===== config.mk =====
export PLATFORM = ihp-sg13g2
export DESIGN_NAME = addr_patch_ctrl
export DESIGN_NICKNAME = d
export VERILOG_FILES = /design/src/rtl/addr_patch_pkg.sv /design/src/rtl/addr_patch_match.sv /design/src/rtl/addr_patch_ctrl.sv
export SDC_FILE = /design/constraint.sdc
export NUM_CORES = 1
export LEC_CHECK = 0
export BUFFER_PORTS_ARGS = -buffer_cell sg13g2_buf_2
export CAP_MARGIN = 20
export CORE_MARGIN = 20
export CORE_UTILIZATION = 40
export DETAILED_ROUTE_END_ITERATION = 10
export PLACE_DENSITY = 0.7
export SLEW_MARGIN = 20
export SYNTH_ARGS = -nofsm -noshare
export SYNTH_HDL_FRONTEND = slang
export SYNTH_SLANG_ARGS = --single-unit

===== constraint.sdc =====
create_clock -name clk_i -period 1.8 [get_ports clk_i]
set_input_delay 0.18 -clock clk_i [delete_from_list [all_inputs] [get_ports clk_i]]
set_output_delay 0.18 -clock clk_i [all_outputs]
set_load 0.01 [all_outputs]

===== src/rtl/addr_patch_pkg.sv =====
// Shared types and constants for the address-patch controller.
// The entry struct is sized by PATCH_ADDR_W, so the controller's ADDR_W must stay equal to it.
package addr_patch_pkg;

  localparam int PATCH_ADDR_W = 32;
  localparam int HIT_CNT_W    = 16;

  typedef struct packed {
    logic                    en;
    logic [PATCH_ADDR_W-1:0] match;
    logic [PATCH_ADDR_W-1:0] replace;
  } patch_entry_t;

  typedef enum logic {
    IDLE  = 1'b0,
    CLEAR = 1'b1
  } clr_state_e;

endpackage


===== src/rtl/addr_patch_match.sv =====
// Combinational priority matcher: the lowest-index enabled entry whose match field equals addr_i wins.
// On a miss hit_o=0, idx_o=0 and repl_o=0.
module addr_patch_match
  import addr_patch_pkg::*;
#(
  parameter int NUM_PATCH = 4,
  parameter int IDX_W     = 2
) (
  input  patch_entry_t            entries_i [NUM_PATCH],
  input  logic [PATCH_ADDR_W-1:0] addr_i,
  output logic                    hit_o,
  output logic [IDX_W-1:0]        idx_o,
  output logic [PATCH_ADDR_W-1:0] repl_o
);

  logic [NUM_PATCH-1:0] hit_vec;

  for (genvar gi = 0; gi < NUM_PATCH; gi++) begin : g_cmp
    assign hit_vec[gi] = entries_i[gi].en && (entries_i[gi].match == addr_i);
  end

  // Walk from the top down so the lowest hitting index is the last one written.
  always_comb begin
    hit_o  = |hit_vec;
    idx_o  = '0;
    repl_o = '0;
    for (int i = NUM_PATCH - 1; i >= 0; i--) begin
      if (hit_vec[i]) begin
        idx_o  = IDX_W'(i);
        repl_o = entries_i[i].replace;
      end
    end
  end

endmodule


===== src/rtl/addr_patch_ctrl.sv =====
// Address-patch controller: patch table, sequenced clear FSM and a one-deep registered output stage.
// Optional per-entry saturating hit counters are built when ADDR_PATCH_HIT_CNT_EN is defined.
module addr_patch_ctrl
  import addr_patch_pkg::*;
#(
  parameter int ADDR_W    = PATCH_ADDR_W,
  parameter int NUM_PATCH = 4,
  parameter int IDX_W     = (NUM_PATCH > 1) ? $clog2(NUM_PATCH) : 1
) (
  input  logic                 clk_i,
  input  logic                 rst_ni,
  input  logic                 si_valid_i,
  output logic                 si_ready_o,
  input  logic [ADDR_W-1:0]    si_addr_i,
  output logic                 mi_valid_o,
  input  logic                 mi_ready_i,
  output logic [ADDR_W-1:0]    mi_addr_o,
  output logic                 mi_patched_o,
  output logic [IDX_W-1:0]     mi_idx_o,
  input  logic                 ctl_we_i,
  input  logic [IDX_W-1:0]     ctl_idx_i,
  input  logic                 ctl_en_i,
  input  logic [ADDR_W-1:0]    ctl_pat_addr_i,
  input  logic [ADDR_W-1:0]    ctl_pat_data_i,
  input  logic                 ctl_clr_i,
  output logic                 ctl_busy_o,
  output logic [HIT_CNT_W-1:0] ctl_hit_cnt_o
);

  clr_state_e          state_q;
  logic [IDX_W-1:0]    clr_ptr_q;
  logic                busy_q;

  logic                mi_valid_q;
  logic [ADDR_W-1:0]   mi_addr_q;
  logic                mi_patched_q;
  logic [IDX_W-1:0]    mi_idx_q;

  patch_entry_t        entries [NUM_PATCH];
  logic                lk_hit;
  logic [IDX_W-1:0]    lk_idx;
  logic [ADDR_W-1:0]   lk_repl;

  logic                si_hs;
  logic                idx_ok;
  logic                wr_ok;
  logic                clearing;

  assign si_ready_o = (state_q == IDLE) && (!mi_valid_q || mi_ready_i);
  assign si_hs      = si_valid_i && si_ready_o;
  assign idx_ok     = 32'(ctl_idx_i) < NUM_PATCH;
  // A clear request in the same cycle takes precedence over a table write.
  assign wr_ok      = ctl_we_i && (state_q == IDLE) && !ctl_clr_i && idx_ok;
  assign clearing   = (state_q == CLEAR);

  assign mi_valid_o   = mi_valid_q;
  assign mi_addr_o    = mi_addr_q;
  assign mi_patched_o = mi_patched_q;
  assign mi_idx_o     = mi_idx_q;
  assign ctl_busy_o   = busy_q;

  addr_patch_match #(
    .NUM_PATCH (NUM_PATCH),
    .IDX_W     (IDX_W)
  ) u_match (
    .entries_i (entries),
    .addr_i    (si_addr_i),
    .hit_o     (lk_hit),
    .idx_o     (lk_idx),
    .repl_o    (lk_repl)
  );

  always_ff @(posedge clk_i) begin
    if (!rst_ni) begin
      state_q   <= IDLE;
      clr_ptr_q <= '0;
      busy_q    <= 1'b0;
    end else begin
      case (state_q)
        IDLE: begin
          if (ctl_clr_i) begin
            state_q   <= CLEAR;
            clr_ptr_q <= '0;
            busy_q    <= 1'b1;
          end
        end
        CLEAR: begin
          if (clr_ptr_q == IDX_W'(NUM_PATCH - 1)) begin
            state_q <= IDLE;
            busy_q  <= 1'b0;
          end else begin
            clr_ptr_q <= clr_ptr_q + IDX_W'(1);
          end
        end
        default: begin
          state_q <= IDLE;
          busy_q  <= 1'b0;
        end
      endcase
    end
  end

  always_ff @(posedge clk_i) begin
    if (!rst_ni) begin
      mi_valid_q   <= 1'b0;
      mi_addr_q    <= '0;
      mi_patched_q <= 1'b0;
      mi_idx_q     <= '0;
    end else if (si_hs) begin
      mi_valid_q   <= 1'b1;
      mi_addr_q    <= lk_hit ? lk_repl : si_addr_i;
      mi_patched_q <= lk_hit;
      mi_idx_q     <= lk_hit ? lk_idx : '0;
    end else if (mi_ready_i) begin
      mi_valid_q <= 1'b0;
    end
  end

`ifdef ADDR_PATCH_HIT_CNT_EN
  logic [HIT_CNT_W-1:0] hit_cnt [NUM_PATCH];
  assign ctl_hit_cnt_o = idx_ok ? hit_cnt[ctl_idx_i] : '0;
`else
  assign ctl_hit_cnt_o = '0;
`endif

  for (genvar gi = 0; gi < NUM_PATCH; gi++) begin : g_entry
    patch_entry_t ent_q;
    logic         clr_me;
    logic         wr_me;

    assign clr_me      = clearing && (clr_ptr_q == IDX_W'(gi));
    assign wr_me       = wr_ok && (ctl_idx_i == IDX_W'(gi));
    assign entries[gi] = ent_q;

    always_ff @(posedge clk_i) begin
      if (!rst_ni || clr_me) begin
        ent_q <= '0;
      end else if (wr_me) begin
        ent_q.en      <= ctl_en_i;
        ent_q.match   <= ctl_pat_addr_i;
        ent_q.replace <= ctl_pat_data_i;
      end
    end

`ifdef ADDR_PATCH_HIT_CNT_EN
    logic [HIT_CNT_W-1:0] cnt_q;
    assign hit_cnt[gi] = cnt_q;

    // Counts at the si handshake and sticks at all-ones.
    always_ff @(posedge clk_i) begin
      if (!rst_ni || clr_me || wr_me) begin
        cnt_q <= '0;
      end else if (si_hs && lk_hit && (lk_idx == IDX_W'(gi)) && (cnt_q != '1)) begin
        cnt_q <= cnt_q + HIT_CNT_W'(1);
      end
    end
`endif
  end

endmodule


== Word-level counts from Yosys, hierarchy flattened ==
Index checks and enable logic that the tools add are counted.

* Reduce and logical (&&, ||, !) cells: 30
* Mux-type cells: 21
* Add/sub/neg operators: 1
* Bitwise logic cells: 1
* Equality and inequality tests: 13

{| class="wikitable"
|+ Operators with widths
! cell !! count
|-
| 2-to-1 mux 32 bit || 5
|-
| == test 32 bit || 4
|-
| logical AND 1 bit || 16
|-
| 2-to-1 mux 2 bit || 7
|-
| == test 2 bit, second input constant || 4
|-
| 2-to-1 mux 1 bit || 6
|-
| logical OR 1 bit || 5
|-
| == test 2 x 1 -> 1 bit, second input constant || 2
|-
| logical NOT 2 bit || 2
|-
| inequality test 2 bit, second input constant || 2
|-
| case mux 1 bit (2 select lines) || 2
|-
| case mux 2 bit (2 select lines) || 1
|-
| AND reduction 2 bit || 2
|-
| OR reduction 4 bit || 1
|-
| logical NOT 1 bit || 3
|-
| adder 2 x 1 -> 2 bit, second input constant || 1
|-
| inequality test 2 x 1 -> 1 bit, second input constant || 1
|-
| nonzero test 2 bit || 1
|-
| NOT 1 bit || 1
|}

* Output and inout bits: 54
* Register bits: 300

== Longest topological paths before layout ==
Gate-level depths: netlist of run 1.

* Depth in word-level cells: 7
* Mapped depth: 11
* Gate-level depth less buffers: 7

== Modules after synthesis ==
Synthesis of run 1 repeated with hierarchy kept, for this count alone.

* Cells, all modules: 2040
* Area total of the unflattened synthesis: 35727.9 µm²

{| class="wikitable"
|+ By module, submodules not included
! module !! cells an instance !! times used !! sequential area each (µm²) !! area each (µm²)
|-
| addr_patch_ctrl || 1566 || 1 || 14696.6 || 30501.8
|-
| addr_patch_match || 474 || 1 || 0.0 || 5226.1
|}

== Worst setup path before layout of run 1 ==
Ideal clock, no wire load.

* Path kind: input to register
* Start point: in si_addr_i[21]
* End point: reg mi_addr_q[6], in the netlist mi_addr_o[6]
* Stages on the path: 9
* Arrival time: 1384 ps
* Library setup time: 138 ps
* Setup slack: 278 ps
* Path through: buf_8 > xor2_1 > nor4_2 > nand4_1 > nor4_2 > buf_8 > a21oi_2 > a21o_1 > a221oi_1

* Longest elaborated chain between the ends: 7
* Elaborated cells between the ends (all ways): 14

{| class="wikitable"
|+ RTL lines
! what !! RTL line !! source
|-
| from (decl) || addr_patch_ctrl.sv:14 || <nowiki>input logic [ADDR_W-1:0] si_addr_i,</nowiki>
|-
| == test 32 bit || addr_patch_match.sv:19 || <nowiki>assign hit_vec[gi] = entries_i[gi].en && (entries_i[gi].match == addr_i);</nowiki>
|-
| logical AND 1 bit || addr_patch_match.sv:19 ||
|-
| 2-to-1 mux 32 bit (4 in series) || addr_patch_match.sv:28 || <nowiki>if (hit_vec[i]) begin</nowiki>
|-
| 2-to-1 mux 32 bit (*) || addr_patch_ctrl.sv:111 || <nowiki>mi_addr_q <= lk_hit ? lk_repl : si_addr_i;</nowiki>
|-
| to (signal assigned) || addr_patch_ctrl.sv:111 ||
|-
| to (decl) || addr_patch_ctrl.sv:35 || <nowiki>logic [ADDR_W-1:0] mi_addr_q;</nowiki>
|}

Mark *: on every way between the ends. The rest lies on a longest branch, timed or not.
A chain may end at the register's enable or synchronous reset.

== Final worst setup path of run 1 ==
* Start point: reg g_entry[2].ent_q, in the netlist entries[107]
* End point: reg mi_addr_q[26], in the netlist mi_addr_o[26]

* Longest elaborated chain between the ends: 6
* Elaborated cells between the ends (all ways): 7

{| class="wikitable"
|+ RTL lines
! what !! RTL line !! source
|-
| from (decl) || addr_patch_ctrl.sv:127 || <nowiki>patch_entry_t ent_q;</nowiki>
|-
| == test 32 bit (*) || addr_patch_match.sv:19 ||
|-
| logical AND 1 bit (*) || addr_patch_match.sv:19 ||
|-
| 2-to-1 mux 32 bit (3 in series) || addr_patch_match.sv:28 ||
|-
| 2-to-1 mux 32 bit (*) || addr_patch_ctrl.sv:111 ||
|}

Marks and branches as above.

==> impl.org, run 1 <==
** Clock tree
- Number of CTS-inserted buffers :: 47
- TritonCTS built the clock tree.
- The tree built by TritonCTS fans out to 300 sinks.
- No sink is reached through more buffers than the 3 on the longest clock path.
- Hold repair after CTS inserted 0 buffers.
- At the later pin of the worst-skew pair, clock insertion delay measures 320 ps.
- The tree is rooted in a sg13g2_buf_8.
- After clock tree synthesis, the clock-pin slew on the worst setup and hold paths is 30 ps.
- CTS built an H-tree with a depth of 3.

** Synth
- Number of register bits inferred by synthesis :: 300
- Sequential element share of the synthesized area :: 0.4946
- Among all flip-flop cells after synthesis, the most frequent one is sg13g2_dfrbpq_1.
- In this run the cell area of the synthesized design comes to 29710 sq um.
- Each instance of the synthesized netlist takes up on average 15.86 sq um.
- Counting distinct cell types in the post-synthesis netlist gives 36.
- For this run, the number of Yosys warnings is 1.
- Synthesis produced a netlist whose cell count is 1874.

** Floorplanning
- Placeable core area :: 73040 sq um
- Die Width :: 312.6 um
- The die covers 97690 sq um.
- Tap cell count :: 0
- Std cell rows :: 71
- The die is 312.6 um tall.
- Pin placement for this block handled 159 I/O pins.
- Starting Density :: 0.4068

** Final layout
- Finished Core Util :: 0.4914
- P&R area growth vs syn :: 20.79%
- Proportion of layout cells with a drive suffix above 1 :: 0.1292
- 0 antenna diodes ended up in the layout.
- Post-layout nets :: 2573

** Pwr
- Of the total power, the clock network draws 0.354.
- Of the total power, registers draw 0.585.
- Switching share of power :: 0.1743
- Net switching component of the power :: 2771 uW
- Part of the power in combinational logic :: 0.061
- Power density relative to cell area :: 442.8 nW/um^2
- Peak ir drop on the vdd network :: 15.91 mV
- LEAKAGE :: 2.485 uW
- Internal power of the cells :: 13120 uW

** Outcome
- The run finished with clean final reports.

** Timing
- Hold Worst Slack :: 60.89 ps
- At the pin with the least slew margin, the transition time is 355.8 ps.
- Setup TNS after final layout :: 0 ps
- Final min period :: 1727 ps
- Relative slew slack :: 0.8581
- Dividing the final minimum period by the clock period gives 0.9593.
- Setup violation total in the final timing report :: 0
- The count of pins over their slew limit is 0.
- Max-fanout violation count :: 0
- Based on the critical path, the design can be clocked at up to 579.1 MHz.
- Final number of hold-violating endpoints :: 0
- The clock arrives with 9.132 ps of skew.

** Setup path
- Along the worst path, the maximum fanout reaches 8.
- Data on the critical path arrives at its endpoint at 1910 ps.
- Launching point of the worst reg2reg path :: entries[107]
- STA classifies the critical path startpoint as a register.
- Required time of the critical path :: 1980 ps
- The number of cells on the worst reg-to-reg path is 11.
- The worst setup path is captured at a register.
- Crit Reg-Reg Endpoint :: mi_addr_o[26]
- In this run the worst setup path terminates at mi_addr_o[26].
- The critical path in this run is classified as reg2reg.
- Register-to-register setup slack :: 70 ps
- Worst Setup SP :: entries[107]

** Global route
- Across every metal layer, demand over resource in global routing totals 0.1062.
- Global routing finished with a remaining overflow of 0.
- Entering global routing, the biggest net connects 9 pins.
- First-pass GRT wire length :: 116700 um
- The number of antenna violations at the first check in global routing came to 0.
- Number of global-route vias before repair :: 14840

** Place
- Count of input and output buffers :: 142
- HPWL reported at the end of detailed placement :: 65780 um
- At the end of routability-driven placement, the weighted congestion stood at 0.5464.

** Routing
- Initial DRC Count :: 1031
- Number of remaining DRC errors :: 0
- After detailed routing, the total wire length is 81290 um.
- For this block, the via count after detailed routing is 15119.
- After detailed routing, the average wire length per cell comes to 32.92 um.
- Avg Vias per Cell :: 6.124
- Number of iterations in the first detailed-routing pass :: 4
- Once detail routing completed, the nets flagged for antenna violations numbered 0.

** Flow run
- Across the run, the number of max-cap violations was 0.

** Hold path
- Min-delay worst type :: in2reg
## worst min path at each step
stage / start / cells after the start / to / slack (ps)
after floorplan: entries[0] / 2 / entries[0] / 280
after global placement: ctl_busy_o / 2 / ctl_busy_o / 280
after detailed placement: ctl_busy_o / 2 / ctl_busy_o / 290
after CTS: rst_ni / 3 / mi_valid_o / 20
after global routing: ctl_pat_data_i[20] / 3 / entries[215] / 30
final: rst_ni / 3 / mi_valid_o / 60
## worst max-delay path, cell delays in order, from the launching register on
cell	delay, ps
sg13g2_dfrbpq_1	190
sg13g2_xnor2_1	190
sg13g2_nand4_1	190
sg13g2_nor4_2	190
sg13g2_buf_1	140
sg13g2_and4_1	170
sg13g2_nor3_2	60
sg13g2_buf_8	90
sg13g2_buf_4	100
sg13g2_buf_2	120
sg13g2_a21oi_1	90
sg13g2_a221oi_1	70
## registers in the layout, indices dropped and copies added (netlist names)
signal and flops:
clearing 1, entries 260, ctl_busy_o 1, clr_ptr_q 2, mi_idx_o 2, mi_valid_o 1, mi_patched_o 1, mi_addr_o 32
## synth_stat cells, types with 23 or more instances
library cell | instances | area, sq um
sg13g2_and3_1 | 51 | 647.7
sg13g2_nand4_1 | 35 | 381.0
sg13g2_xor2_1 | 86 | 1248
sg13g2_o21ai_1 | 39 | 353.8
sg13g2_nand3_1 | 28 | 254.0
sg13g2_a221oi_1 | 34 | 493.5
sg13g2_buf_2 | 23 | 208.7
sg13g2_xnor2_1 | 30 | 435.5
sg13g2_a21o_1 | 32 | 406.4
sg13g2_dfrbpq_1 | 300 | 14700
sg13g2_nor2_1 | 72 | 522.5
sg13g2_buf_8 | 40 | 943.5
sg13g2_a21oi_1 | 318 | 2885
sg13g2_nor4_1 | 34 | 370.1
sg13g2_nand2_1 | 540 | 3919
sg13g2_buf_1 | 121 | 878.2
sg13g2_nor2b_1 | 28 | 254.0
## layer usage
metal | routed length, um | up-vias | global-route usage
Metal2 | 39850 | 7063 | 0.2581
Metal3 | 35910 | 636 | 0.1692
Metal1 | - | 7410 | -
Metal5 | 44 | - | 0
Metal4 | 5486 | 10 | 0.006923
## power groups by stage
stage	Combinational [uW]	Sequential [uW]	Clock, uW
2_1_floorplan	544	9350	0
3_3_place_gp	925	9360	0
3_5_place_dp	937	9370	0
4_1_cts	941	9290	5630
5_1_grt	1060	9300	5860
6_report	970	9290	5630
## timing repair
item,CTS,global route
setup buffers,0,4
gates resized for setup,1,14
pin swaps,0,5
setup endpoints to repair,4,29
## metrics by stage
stage / power [uW] / setup slack [ps] / std cells / instance area [sq um]
global placement: 10290 / -140.5 / 2415 / 33670
finish: 15890 / 73.29 / 2469 / 35890
CTS: 15860 / 25.29 / 2465 / 35720
global route: 16220 / -21.58 / 2469 / 35890
floorplan: 9893 / 277.9 / 2188 / 31990
detailed placement: 10300 / -180.5 / 2415 / 33670
## cells by family (layout without fill, tap and decap cells)
| family | after synthesis | after routing | share of synthesized area |
|---|---|---|---|
| other | 2 | 316 | 0.0004885 |
| xor gates and xnor gates | 116 | 116 | 0.05666 |
| and+or+nand+nor | 821 | 821 | 0.2276 |
| DFF | 300 | 300 | 0.4946 |
| buffers and inverters | 202 | 483 | 0.07651 |
| AOI/OAI and AO/OA | 433 | 433 | 0.1442 |
## cell usage in the layout (no fill, tap or decap), types with 2 or more instances in the layout
master / n
sg13g2_o21ai_1: 39
sg13g2_nor4_1: 25
sg13g2_or4_2: 2
sg13g2_or3_1: 2
sg13g2_nand2b_1: 4
sg13g2_and3_1: 50
sg13g2_a21oi_1: 318
sg13g2_buf_1: 188
sg13g2_nor4_2: 13
sg13g2_nor2b_1: 28
sg13g2_buf_4: 14
sg13g2_nor3_2: 4
sg13g2_tielo: 16
sg13g2_tiehi: 300
sg13g2_a21oi_2: 10
sg13g2_buf_8: 34
sg13g2_and2_1: 6
sg13g2_xnor2_1: 30
sg13g2_buf_2: 196
sg13g2_buf_16: 41
sg13g2_nor2_1: 71
sg13g2_or2_1: 3
sg13g2_nand3_1: 28
sg13g2_dfrbpq_1: 300
sg13g2_nand4_1: 35
sg13g2_a221oi_1: 34
sg13g2_inv_1: 8
sg13g2_xor2_1: 86
sg13g2_a21o_1: 32
sg13g2_nor3_1: 5
sg13g2_nand2_1: 540
## layout make-up
class / count / area, sq um
Clock buffer: 49 / 2027
Clock inverter: 1 / 10.89
Fill cell: 4285 / 37150
Inverter: 9 / 50.80
Multi-Input combinational cell: 1370 / 12830
Sequential cell: 300 / 14700
Tie cell: 316 / 2293
Timing Repair Buffer: 424 / 3981
No activity file was read; power rests on OpenSTA's default activity.
==> inputs of run 2 (changes only) <==
Settings changed: CORE_ASPECT_RATIO from default to 0.75.
==> run 2 against run 1 <==
- via count fell by 2.1%
- first-iteration DRC count fell by 16%
- register-to-register slack got worse by 40 ps
- largest power group unchanged
- hold slack improved by 54 ps
- critical path depth fell by 2
- sequential cell count did not move
- sequential share of layout area fell by 0.42 points
- fmax fell by 2.3%
- clock power rose by 7.6%
- die area rose by 0.23%
- cell count rose by 0.32%
==> impl.org, run 2 (synthesized netlist as in run 1, its figures left out) <==
** Final layout
- The layout overhead on the synthesized area is 22.05% (was 20.79%).
- The number of flip-flops under the largest register name was 260 (unchanged).
- The most common cell after layout, fill and taps aside was sg13g2_nand2_1 (unchanged).
- Post-layout nets :: 2581 (was 2573)
- The area used by multi-input combinational logic was 12810 sq um (was 12830 sq um).
- The number of antenna cells inserted came to 0 (unchanged).
- The share of post-route cells with drive strength above 1 was 0.1308 (was 0.1292).
- Filler cells :: 4154 (was 4285)
- Most frequent cells in the layout :: 538 x sg13g2_nand2_1, 318 x sg13g2_a21oi_1, 300 x sg13g2_dfrbpq_1, 300 x sg13g2_tiehi, 191 x sg13g2_buf_2 (was 540 x sg13g2_nand2_1, 318 x sg13g2_a21oi_1, 300 x sg13g2_dfrbpq_1, 300 x sg13g2_tiehi, 196 x sg13g2_buf_2)
- Finished Core Util :: 0.5003 (was 0.4914)
- Area of all sequential standard cells :: 14700 sq um (unchanged)

** Timing
- The highest achievable clock rate came to 566.1 MHz (was 579.1 MHz).
- Final number of hold-violating endpoints :: 0 (unchanged)
- The final period utilization is 0.9814 (was 0.9593).
- Max-fanout violation count :: 0 (unchanged)
- Relative slew slack :: 0.8118 (was 0.8581)
- The final period demand of the worst path was 1767 ps (was 1727 ps).
- Setup TNS after final layout :: 0 ps (unchanged)
- Unrepaired setup endpoints after global routing :: yes
- The count of pins over their slew limit was 0 (unchanged).
- Final Worst Setup Slack :: 33.45 ps (was 73.29 ps)
- The transition at the pin with the smallest max-transition slack was 471.8 ps (was 355.8 ps).
- The final worst clock skew was 6.483 ps (was 9.132 ps).
- The final number of setup-violating endpoints is 0 (unchanged).

** Routing
- Count of vias placed by the detailed router :: 14797 (was 15119)
- The via count normalized by instance count came to 5.974 (was 6.124).
- The wire length per cell after detailed routing is 33.92 um (was 32.92 um).
- Initial DRC Count :: 867 (was 1031)
- The final routed DRC violation total is 0 (unchanged).
- Number of iterations in the first detailed-routing pass :: 5 (was 4)
- The aggregate routed wire length was 84010 um (was 81290 um).
- Remaining number of nets flagged by the antenna check after routing :: 0 (unchanged)

** Setup path
- The endpoint required time on the critical path was 1920 ps (was 1980 ps).
- The data arrival time of the worst path was 1890 ps (was 1910 ps).
- The count of buffer and inverter cells on the critical path is 2 (was 4).
- CP max stage delay :: 220 ps (was 190 ps)
- Kind of end point of the critical path :: register (unchanged)
- Chain of cells forming the critical path: xnor2_1 > nand4_1 > nor4_1 > buf_2 > and2_1 > buf_2 > a21oi_1 > a21o_1 > a221oi_1 (was xnor2_1 > nand4_1 > nor4_2 > buf_1 > and4_1 > nor3_2 > buf_8 > buf_4 > buf_2 > a21oi_1 > a221oi_1).
- The cell type group with the largest total delay on the critical path is simple AND/OR/NAND/NOR gates (unchanged).
- Category of the critical setup timing path :: reg2reg (unchanged)
- The slowest cell on the critical path is sg13g2_xnor2_1 (was sg13g2_dfrbpq_1).
- Worst Setup Start Kind :: register (unchanged)
- By instance count, the cell type seen most on the critical path is sg13g2_buf_2.
- The maximum fanout count along the critical path is 8 (unchanged).

** Clock tree
- The count of clock tree sinks was 300 (unchanged).
- Library cell used as clock root buffer :: sg13g2_buf_16 (was sg13g2_buf_8)
- The maximum root-to-sink buffer count is 3 (unchanged).
- Number of CTS-inserted buffers :: 47 (unchanged)
- CTS clk-pin slew, worst paths :: 20 ps (was 30 ps)
- Insertion delay to the later sink of the worst-skew pair :: 270 ps (was 320 ps)
- The deepest level of the CTS H-tree is 3 (unchanged).
- The CTS tree is built (unchanged).

** Floorplanning
- Placeable core area :: 72490 sq um (was 73040 sq um)
- The number of tapcells was 0 (unchanged).
- Y dimension of the die :: 276.0 um (was 312.6 um)
- The number of top-level pins was 159 (unchanged).
- The die footprint came to 97920 sq um (was 97690 sq um).
- Starting Density :: 0.4099 (was 0.4068)
- The number of standard-cell rows in the floorplan was 61 (was 71).
- Die Width :: 354.7 um (was 312.6 um)

** Pwr
- The power density of the placed cells was 451.7 nW/um^2 (was 442.8 nW/um^2).
- The leakage power figure was 2.451 uW (was 2.485 uW).
- The final total power is 16380 uW (was 15890 uW).
- The worst voltage drop across the vdd grid is 17.67 mV (was 15.91 mV).

** Place
- Count of input and output buffers :: 142 (unchanged)
- Final GP Congestion :: 0.5509 (was 0.5464)
- HPWL reported at the end of detailed placement :: 69230 um (was 65780 um)
- The setup slack at placement is -120.4 ps (was -180.5 ps).

** Global route
- Number of global-route vias before repair :: 15103 (was 14840)
- The number of antenna violations at the first check in global routing is 0 (unchanged).
- The wire length of the first global-routing pass was 121000 um (was 116700 um).
- The pin count of the biggest net entering global routing was 9 (unchanged).
- The total track usage came to 0.1094 (was 0.1062).
- Total gr overflow :: 0 (unchanged)

** Hold path
- Min-delay worst type :: in2reg (unchanged)

** Outcome
- Result of the run :: finished clean (unchanged)

** Flow run
- Number of max-cap violations :: 0 (unchanged)
run 2: changes by cell type in the layout (fill, tap and decap cells not counted), moves of 2 or more:
cell            delta
sg13g2_nor4_2      -2
sg13g2_nand2_1     -2
sg13g2_buf_4      +10
sg13g2_buf_8       -9
sg13g2_buf_2       -5
sg13g2_nand2_2     +2
sg13g2_nor4_1      +2
sg13g2_buf_16     +11
run 2: metal layers:
layer   up-vias  GRT usage  wire length, um
Metal1     7398          -                -
Metal2     6874     0.2362            38150
Metal3      505     0.2014            42260
Metal4       20   0.003017             3423
Metal5        -          0              183
run 2: repair_timing:
item,in CTS,in global routing
setup endpoints to repair,0,33
resized for setup,0,14
setup buffers,0,5
hold buffers,0,0
run 2: power by group:
| group | switching, uW | internal (uW) |
|---|---|---|
| Sequential | 76.9 | 9220 |
| Clock | 2090 | 3970 |
| Combinational | 688 | 332 |
| Total | 2860 | 13500 |
run 2: layout make-up:
| type | instances | area share |
|---|---|---|
| Multi-Input combinational cell | 1370 | 0.3533 |
| Inverter | 9 | 0.001401 |
| Timing Repair Buffer | 432 | 0.1152 |
| Sequential cell | 300 | 0.4052 |
| Clock inverter | 1 | 0.0003002 |
| Clock buffer | 49 | 0.06129 |
| Tie cell | 316 | 0.06324 |
run 2: worst reg2reg max path: cells and delay by family (launching register included):
kind,cells,stage delay (ps)
AOI/OAI and AO/OA,3,380
DFF,1,190
buffers and inverters,2,280
and+or+nand+nor,3,560
xor gates and xnor gates,1,220
run 2: through the flow:
step           hold slack, ps  std cells  area, sq um
4_1_cts                 73.75       2472        36100
3_5_place_dp            286.2       2422        33870
6_report                115.1       2477        36270
5_1_grt                 80.38       2477        36270
3_3_place_gp            282.2       2422        33870
2_1_floorplan           276.6       2188        31990
run 2: path summary, 6_finish.rpt:
kind | from | end | slack [ps] | depth (start not counted)
max | entries[116] | mi_addr_o[25] | 30 | 9
min | ctl_pat_data_i[14] | entries[209] | 120 | 3
max reg2reg | entries[116] | mi_addr_o[25] | 30 | 9
min reg2reg | ctl_busy_o | ctl_busy_o | 290 | 2
==> inputs of run 3 (changes only) <==
Clock period 1.8 ns to 1.9 ns, I/O delays scaled along.
==> run 3 against run 2 <==
- clock skew up 2.0 ps
- via count down 0.18%
- cell count down 2.0%
- largest cell class unchanged
==> impl.org, run 3 (synthesized netlist as in run 1, its figures left out) <==
** Place
- The detailed placement HPWL was 67960 um (was 69230 um).
- The number of buffer cells added on primary ports was 142 (unchanged).
- Instance area after placement :: 33080 sq um (was 33870 sq um)
- Final GP Congestion :: 0.5805 (was 0.5509)
- Total instance count after detailed placement :: 2369 (was 2422)

** Timing
- Setup violation total in the final timing report :: 0 (unchanged)
- Number of pins exceeding their max-slew limit in the final report :: 0 (unchanged)
- The final worst clock skew came to 8.519 ps (was 6.483 ps).
- The highest achievable clock rate is 546.3 MHz (was 566.1 MHz).
- The final period utilization came to 0.9633 (was 0.9814).
- Actual slew at the worst max-slew pin :: 781.3 ps (was 471.8 ps)
- The number of hold violations in the final report came to 0 (unchanged).
- Hold Worst Slack :: 112.7 ps (was 115.1 ps)
- Max-fanout violation count :: 0 (unchanged)
- The setup TNS after final layout came to 0 ps (unchanged).
- Final min period :: 1830 ps (was 1767 ps)
- Relative slew slack :: 0.6884 (was 0.8118)
- Unrepaired setup endpoints after global routing: no (was yes).

** Final layout
- Proportion of layout cells with a drive suffix above 1 :: 0.1141 (was 0.1308)
- Most common cell after layout, fill and taps aside :: sg13g2_nand2_1 (unchanged)
- The core occupancy in the finished layout came to 0.4884 (was 0.5003).
- Fin area :: 35410 sq um (was 36270 sq um)
- Total inserted antenna cells :: 0 (unchanged)
- Most frequent cells in the layout: 540 x sg13g2_nand2_1, 318 x sg13g2_a21oi_1, 300 x sg13g2_tiehi, 299 x sg13g2_dfrbpq_1, 181 x sg13g2_buf_2 (was 538 x sg13g2_nand2_1, 318 x sg13g2_a21oi_1, 300 x sg13g2_dfrbpq_1, 300 x sg13g2_tiehi, 191 x sg13g2_buf_2).
- P&R area growth vs syn :: 19.16% (was 22.05%)
- The number of flip-flops under the largest register name came to 260 (unchanged).
- The count of nets after finishing was 2531 (was 2581).
- Filler cells :: 4260 (was 4154)
- The non-filler instance count after layout was 2427 (was 2477).
- The area used by multi-input combinational logic is 12750 sq um (was 12810 sq um).
- Area of all sequential standard cells :: 14700 sq um (about the same)

** Flow run
- Number of max-cap violations :: 0 (unchanged)

** Floorplanning
- The number of top-level pins was 159 (unchanged).
- Tap cell count :: 0 (unchanged)
- The die footprint was 97920 sq um (unchanged).
- Starting Density :: 0.4099 (unchanged)
- The area of the placeable core came to 72490 sq um (unchanged).
- Die Width :: 354.7 um (unchanged)
- Y dimension of the die :: 276.0 um (unchanged)
- Std cell rows :: 61 (unchanged)

** Clock tree
- Insertion delay to the later sink of the worst-skew pair :: 280 ps (was 270 ps)
- The cell at the root of the clock tree is sg13g2_buf_16 (unchanged).
- H-tree Lvls :: 3 (unchanged)
- Number of CTS-inserted buffers :: 47 (unchanged)
- Clk sinks :: 300 (unchanged)
- The clock-pin slew on the worst setup and hold paths came to 30 ps (was 20 ps).
- The CTS tree is built (unchanged).
- The maximum root-to-sink buffer count is 3 (unchanged).

** Pwr
- LEAKAGE :: 2.478 uW (was 2.451 uW)
- Power density relative to cell area :: 437.4 nW/um^2 (was 451.7 nW/um^2)
- The worst voltage drop across the vdd grid came to 25.85 mV (was 17.67 mV).

** Hold path
- The worst hold-check path type is in2reg (unchanged).

** Routing
- Total length of routed wires :: 82710 um (was 84010 um)
- Post-DR wirelength/cell :: 34.08 um (was 33.92 um)
- The final routed DRC violation total was 0 (unchanged).
- Avg Vias per Cell :: 6.086 (was 5.974)
- The number of vias in the routed layout came to 14771 (was 14797).
- Initial DRC Count :: 814 (was 867)
- The post-detailed-route count of antenna-violating nets was 0 (unchanged).
- The iteration count of the initial detailed-routing pass is 5 (unchanged).

** Setup path
- Peak fanout along the critical path :: 6 (was 8)
- The data arrival time of the worst path is 1960 ps (was 1890 ps).
- The category of the most critical setup path is reg2reg (unchanged).
- The endpoint required time on the critical path came to 2030 ps (was 1920 ps).
- The worst reg-to-reg setup slack is 70 ps (was 30 ps).
- The critical path capture point type is a register (unchanged).
- Worst Setup Start Kind :: register (unchanged)

** Global route
- The aggregate global routing overflow is 0 (unchanged).
- Overall routing resource usage :: 0.1077 (was 0.1094)
- Largest net degree at the start of global routing :: 9 (unchanged)
- The wire length of the first global-routing pass came to 118900 um (was 121000 um).
- Initial antenna violation count :: 0 (unchanged)
- Number of global-route vias before repair :: 14945 (was 15103)

** Outcome
- Result of the run :: finished clean (unchanged)
run 3: cell count changes in the layout (fill, tap and decap cells not counted), sizes merged:
cell,change
buf,-50
run 3: cell type report:
type	count	share of cell area
clock buffers	49	0.06277
clock inverters	1	0.0003075
inverters	9	0.001435
multi-input cells	1370	0.3601
flip-flops and latches	300	0.4151
tie cells	316	0.06477
repair buffers	382	0.09547
run 3: timing repair:
item                       CTS  global route
setup buffers                0             9
resized for setup            1             3
pin swaps                    0             4
hold buffers                 0             0
hold endpoints to repair     0             0
setup endpoints to repair   32            32
run 3: per-layer routing:
| layer | vias up | routed length [um] | global-route usage |
|---|---|---|---|
| Metal5 | - | 570 | 0.001691 |
| Metal4 | 26 | 2537 | 0.0007759 |
| Metal3 | 480 | 42000 | 0.2006 |
| Metal2 | 6957 | 37600 | 0.2297 |
| Metal1 | 7308 | - | - |
run 3: critical path: stages, from the launching register on:
cell	delay [ps]
sg13g2_dfrbpq_2	180
sg13g2_xor2_1	250
sg13g2_nor4_2	150
sg13g2_buf_2	150
sg13g2_nand3_1	120
sg13g2_nor4_1	160
sg13g2_buf_2	160
sg13g2_buf_2	100
sg13g2_buf_1	100
sg13g2_a21oi_1	50
sg13g2_a21o_1	130
sg13g2_a221oi_1	140
run 3: stage by stage:
| stage | setup WS, ps | total power (uW) |
|---|---|---|
| finish | 69.64 | 15490 |
| CTS | 6.958 | 15430 |
| global placement | -321.8 | 9738 |
| global route | 4.160 | 15780 |
| floorplan | 367.9 | 9372 |
| detailed placement | -336.5 | 9751 |
run 3: worst paths after layout:
path / start / to / depth (start not counted)
setup reg to reg: entries[179] / mi_addr_o[3] / 11
hold reg to reg: ctl_busy_o / ctl_busy_o / 2
setup / recovery: entries[179] / mi_addr_o[3] / 11
hold / removal: ctl_pat_data_i[20] / entries[150] / 3
run 3: power breakdown:
part / total (uW) / switching, uW / internal (uW)
clock network: 5760 / 2000 / 3760
logic: 906 / 631 / 275
registers: 8820 / 79.0 / 8740
